==> config.mk <==
export PLATFORM = asap7
export DESIGN_NAME = muldiv_unit
export DESIGN_NICKNAME = d
export VERILOG_FILES = /design/src/rtl/muldiv_pkg.sv /design/src/rtl/muldiv_unit.sv
export SDC_FILE = /design/constraint.sdc
export NUM_CORES = 1
export LEC_CHECK = 0
export BUFFER_PORTS_ARGS = -buffer_cell BUFx2_ASAP7_75t_R
export CAP_MARGIN = 10
export CORE_ASPECT_RATIO = 0.75
export CORE_MARGIN = 1
export CORE_UTILIZATION = 55
export CORNER = TC
export DETAILED_ROUTE_END_ITERATION = 16
export PLACE_DENSITY = 0.73
export SYNTH_ARGS = -nofsm -noshare
export SYNTH_HDL_FRONTEND = slang
export SYNTH_SLANG_ARGS = --single-unit
export TNS_END_PERCENT = 1
==> constraint.sdc <==
# times in ps, capacitances in fF
create_clock -name clk -period 819 [get_ports clk]
set_input_delay 122.85 -clock clk [delete_from_list [all_inputs] [get_ports clk]]
set_output_delay 122.85 -clock clk [all_outputs]
set_load 0.5 [all_outputs]
==> src/rtl/muldiv_pkg.sv <==
// muldiv_pkg: shared op encoding, FSM states and iteration count for the HI/LO multiply/divide unit.
package muldiv_pkg;
    typedef enum logic [1:0] {OP_MULT = 2'b00, OP_MULTU = 2'b01, OP_DIV = 2'b10, OP_DIVU = 2'b11} op_t;
    typedef enum logic [1:0] {S_IDLE, S_RUN, S_DONE} state_t;
    localparam int ITERS = 32;
    function automatic logic [31:0] mag(input logic [31:0] v, input logic neg);
        return neg ? -v : v;
    endfunction
endpackage

==> src/rtl/muldiv_unit.sv <==
// muldiv_unit: iterative MULT/MULTU/DIV/DIVU with architectural HI/LO registers and MTHI/MTLO writes.
// One 64-bit shift register is shared by shift-add multiply and restoring divide.
module muldiv_unit
    import muldiv_pkg::*;
(
    input  logic        clk,
    input  logic        reset,
    input  logic        start,
    input  logic [1:0]  op,
    input  logic [31:0] a,
    input  logic [31:0] b,
    input  logic        hi_we,
    input  logic        lo_we,
    input  logic [31:0] wdata,
    output logic        busy,
    output logic        done,
    output logic [31:0] hi,
    output logic [31:0] lo
);
    state_t      state;
    logic [4:0]  cnt;
    logic [63:0] acc;
    logic [31:0] opnd;
    logic        is_div, neg_p, neg_r, dz;
    logic        sa, sb;
    logic [31:0] ma, mb;
    logic [32:0] sum, diff;
    logic [63:0] mul_next, div_next, prod, res;
    // Signed ops (MULT, DIV) have op[0] clear
    assign sa = a[31] & ~op[0];
    assign sb = b[31] & ~op[0];
    assign ma = mag(a, sa);
    assign mb = mag(b, sb);
    always_comb begin
        sum      = {1'b0, acc[63:32]} + (acc[0] ? {1'b0, opnd} : 33'd0);
        mul_next = {sum, acc[31:1]};
        diff     = acc[63:31] - {1'b0, opnd};
        div_next = diff[32] ? {acc[62:0], 1'b0} : {diff[31:0], acc[30:0], 1'b1};
        prod     = neg_p ? -acc : acc;
        res      = is_div ? {mag(acc[63:32], neg_r), dz ? 32'hFFFF_FFFF : mag(acc[31:0], neg_p)} : prod;
    end
    always_ff @(posedge clk or posedge reset) begin
        if (reset) begin
            state  <= S_IDLE;
            cnt    <= '0;
            acc    <= '0;
            opnd   <= '0;
            is_div <= 1'b0;
            neg_p  <= 1'b0;
            neg_r  <= 1'b0;
            dz     <= 1'b0;
            busy   <= 1'b0;
            done   <= 1'b0;
            hi     <= '0;
            lo     <= '0;
        end else begin
            done <= 1'b0;
            case (state)
                S_IDLE: begin
                    if (hi_we) hi <= wdata;
                    if (lo_we) lo <= wdata;
                    if (start) begin
                        state  <= S_RUN;
                        busy   <= 1'b1;
                        cnt    <= '0;
                        is_div <= op[1];
                        neg_p  <= sa ^ sb;
                        neg_r  <= sa;
                        dz     <= op[1] && b == 32'd0;
                        // Divide iterates on the dividend, multiply on the multiplier
                        acc    <= {32'd0, op[1] ? ma : mb};
                        opnd   <= op[1] ? mb : ma;
                    end
                end
                S_RUN: begin
                    acc <= is_div ? div_next : mul_next;
                    cnt <= cnt + 5'd1;
                    if (cnt == 5'(ITERS - 1)) state <= S_DONE;
                end
                S_DONE: begin
                    {hi, lo} <= res;
                    done     <= 1'b1;
                    busy     <= 1'b0;
                    state    <= S_IDLE;
                end
                default: state <= S_IDLE;
            endcase
        end
    end
endmodule

==> impl_results.md <==
* Status: finished clean
* Internal reg-to-reg setup slack at 204 ps
* Fraction of layout cells with a size suffix above 1 at 0.415
* Antenna Cells at 0
* Hold_sp: wdata[13]
* Most used cell, CP: OAI21x1
* CP peak stage delay at 109 ps
* TritonCTS Buffers at 17
* CTS clk-pin slew, worst paths at 18 ps
* Worst r2r path cells at 12
* CP Class: reg -> reg
* Synth warn at 1
* M2 usage in global routing at 0.397
* Critical path peak fanout at 26
* GR Util M4 at 0.0534
* Cell at the root of the clock tree: BUFx8
* Yosys cell types at 42
* Final worst path period need at 615 ps
* Post-synth ARST share at 1.00
* DRC at 0
* F_max at 1630 MHz
* DIE WIDTH at 28.0 µm
* Max-cap violations at 0
* Via count at 23,100
* DP HPWL at 5930 µm
* Post-synthesis sequential area ratio at 0.235
* Clock buffer depth at 2
* IO Port Bufs at 168
* Number of global-route vias before repair at 19,100
* Routed WL at 7810 µm
* Worst-path cell chain: INVx1, OA211x2, OA21x2, OAI21x1, AO31x2, AND4x1, AO221x1, BUFx6f, OAI21x1, AOI21x1, XNOR2x2, AO222x2
* Final period util at 0.751
* # resized after CTS at 0
* Leak at 218 nW
* # rows at 71
* Antenna viol nets, final at 0
* CTS Sinks at 173
* GRT Max-Usage Layer: M2
* Largest vdd supply drop at 3.70 mV
* Pins over their slew limit at 0
* Worst rel slew slack at 0.179
* Total negative setup slack at 0 ps
* TritonCTS clock tree: built
* CTS Hold Bufs at 0
* Slowest-stage cell, CP: DFFASRHQNx1
* Hold Crit Depth at 2
* Fillers at 2,612
* Largest net degree at the start of global routing at 99
* RePlAce Congestion at 0.619
* Io pins at 169
* Initial detailed-routing violation count at 735
* Layout Skew at 21.9 ps
* Die area at 602 µm²
* Power per cell area at 10,900 nW/µm²
* Area share of the largest cell type after synthesis at 0.235
* Initial core utilization at 0.561
* Post-CTS Setup Repair Bufs at 0
* Hold Path Sink: hi[13]
* Worst slew pin tran at 263 ps
* Via density at 8.78
* First-pass GRT wire length at 11,400 µm
* Worst r2r dst: acc[54]
* Tot GR Track Use at 0.152
* Final Hold Fails at 0
* CP required at 890 ps
* Syn Area/Cell at 0.124 µm²
* Crit end category: flip-flop
* Worst skew pair latency at 93 ps
* Startpoint types: flip-flop
* Hold Path Class: in -> reg
* Grt ovf at 0
* Synth top area cells: DFFASRHQNx1 24%, XNOR2x2 15%, AO21x1 7.7%
* Die Y-Extent at 21.5 µm
* Synth-to-Final Area Change at 7.88%
* Final design utilization at 0.605
* M3 Usage GRT at 0.275
* Worst r2r src: acc[47]
* Seq cells post-synth at 173
* Primary FF master, synth: DFFASRHQNx1
* Final count of negative-setup-slack endpoints at 0
* Final Net Count at 2,544
* DR WL/cell at 2.97 µm
* H-tree depth at 4
* Core Region at 497 µm²
* Mapped Area at 279 µm²
* Cells after Synth at 2,247
* WP data arrival at 686 ps
* Pre-antenna DRT Iters at 4
* Cell taking the most area after synthesis: DFFASRHQNx1
* RSZ-0062 raised after global routing: no
-- cells by family (layout without fill, tap and decap cells) --
logic type	after synthesis	after routing	share of synthesized area
adders and majority gates	42	42	0.0203
other	1	173	0.000157
and+or+nand+nor	679	679	0.220
buffers and inverters	349	382	0.0744
xor gates and xnor gates	275	275	0.158
AOI/OAI and AO/OA	728	728	0.291
DFF	173	173	0.235
-- sequential cells by signal, summed over array words and instances (netlist names) --
register  count
opnd         32
lo           32
done          1
hi           32
dz            1
neg_r         1
neg_p         1
is_div        1
cnt           5
acc          64
state         2
busy          1
-- stage by stage --
step	hold WS, ps	instances	worst slack, ps	power, W	instance area [µm²]
2_1_floorplan	54.4	2419	146	0.00267	286
3_3_place_gp	67.0	2598	190	0.00293	292
3_5_place_dp	67.6	2598	189	0.00295	292
4_1_cts	65.4	2630	215	0.00325	301
5_1_grt	58.4	2630	191	0.00337	301
6_report	62.1	2630	204	0.00328	301
-- final cells by class --
| type | instances | area [µm²] | share of cell area |
|---|---|---|---|
| multi-input cells | 1724 | 192 | 0.640 |
| flip-flops and latches | 173 | 65.6 | 0.218 |
| repair buffers | 185 | 13.9 | 0.0463 |
| tie cells | 173 | 7.57 | 0.0252 |
| inverters | 165 | 7.32 | 0.0244 |
| clock buffers | 17 | 5.31 | 0.0177 |
| well taps | 178 | 5.19 | 0.0173 |
| clock inverters | 15 | 3.43 | 0.0114 |
-- how the worst max path moves through the flow --
stage | startpoint | endpoint | slack [ps] | depth (start not counted)
detailed placement | a[3] | acc[30] | 189 | 12
global route | acc[47] | acc[54] | 191 | 12
floorplan | acc[0] | acc[61] | 146 | 19
CTS | acc[47] | acc[54] | 215 | 12
global placement | a[3] | acc[30] | 190 | 12
finish | acc[47] | acc[54] | 204 | 12
-- worst max-delay path: cells and delay by family, from the launching register on --
| kind | cells | cell delay (ps) |
|---|---|---|
| compound gates | 8 | 296 |
| xor+xnor | 1 | 38 |
| buf+inv | 2 | 120 |
| flops | 1 | 109 |
| simple gates | 1 | 30 |
-- synthesized netlist by cell type, types with 3 or more instances --
library cell and instances:
BUFx2 179, OR5x1 16, BUFx3 4, OR2x2 61, AND3x1 66, AND2x2 128, AOI211x1 6, XOR2x2 22
OR3x1 87, AOI22x1 40, OA22x2 10, AND5x1 15, OAI22x1 8, AOI21x1 52, AO222x2 17, AO31x2 3
MAJx2 40, AO221x1 16, OAI21x1 41, OA211x2 99, DFFASRHQNx1 173, AND4x1 31, AO22x1 13, OA21x2 150
OR4x1 30, OA31x2 6, INVx1 164, AO211x2 3, XNOR2x2 253, NOR2x1 101, AO32x1 13, AO21x1 245
NAND2x1 141
-- cells in the final DEF (no fill, tap or decap), types with 99 or more instances in the layout --
| master | Yosys | routed |
|---|---|---|
| INVx1 | 164 | 160 |
| NAND2x1 | 141 | 141 |
| BUFx2 | 179 | 168 |
| OA211x2 | 99 | 99 |
| NOR2x1 | 101 | 101 |
| AND2x2 | 128 | 128 |
| OA21x2 | 150 | 150 |
| DFFASRHQNx1 | 173 | 173 |
| TIEHIx1 | 1 | 173 |
| XNOR2x2 | 253 | 253 |
| AO21x1 | 245 | 245 |
-- per-layer routing --
metal	vias to the layer above	routed length (µm)
M7	-	0
M6	0	3
M5	2	147
M4	145	1270
M3	2179	3450
M2	12700	2950
M1	8059	-
-- where the power goes --
| group | total, W | internal [W] | switching [W] |
|---|---|---|---|
| Combinational | 0.00229 | 0.00126 | 0.00103 |
| Sequential | 0.000705 | 0.000431 | 0.000274 |
| Clock | 0.000288 | 0.000154 | 0.000134 |
| Total | 0.00328 | 0.00185 | 0.00143 |
Power figures use the tool's default switching activity.
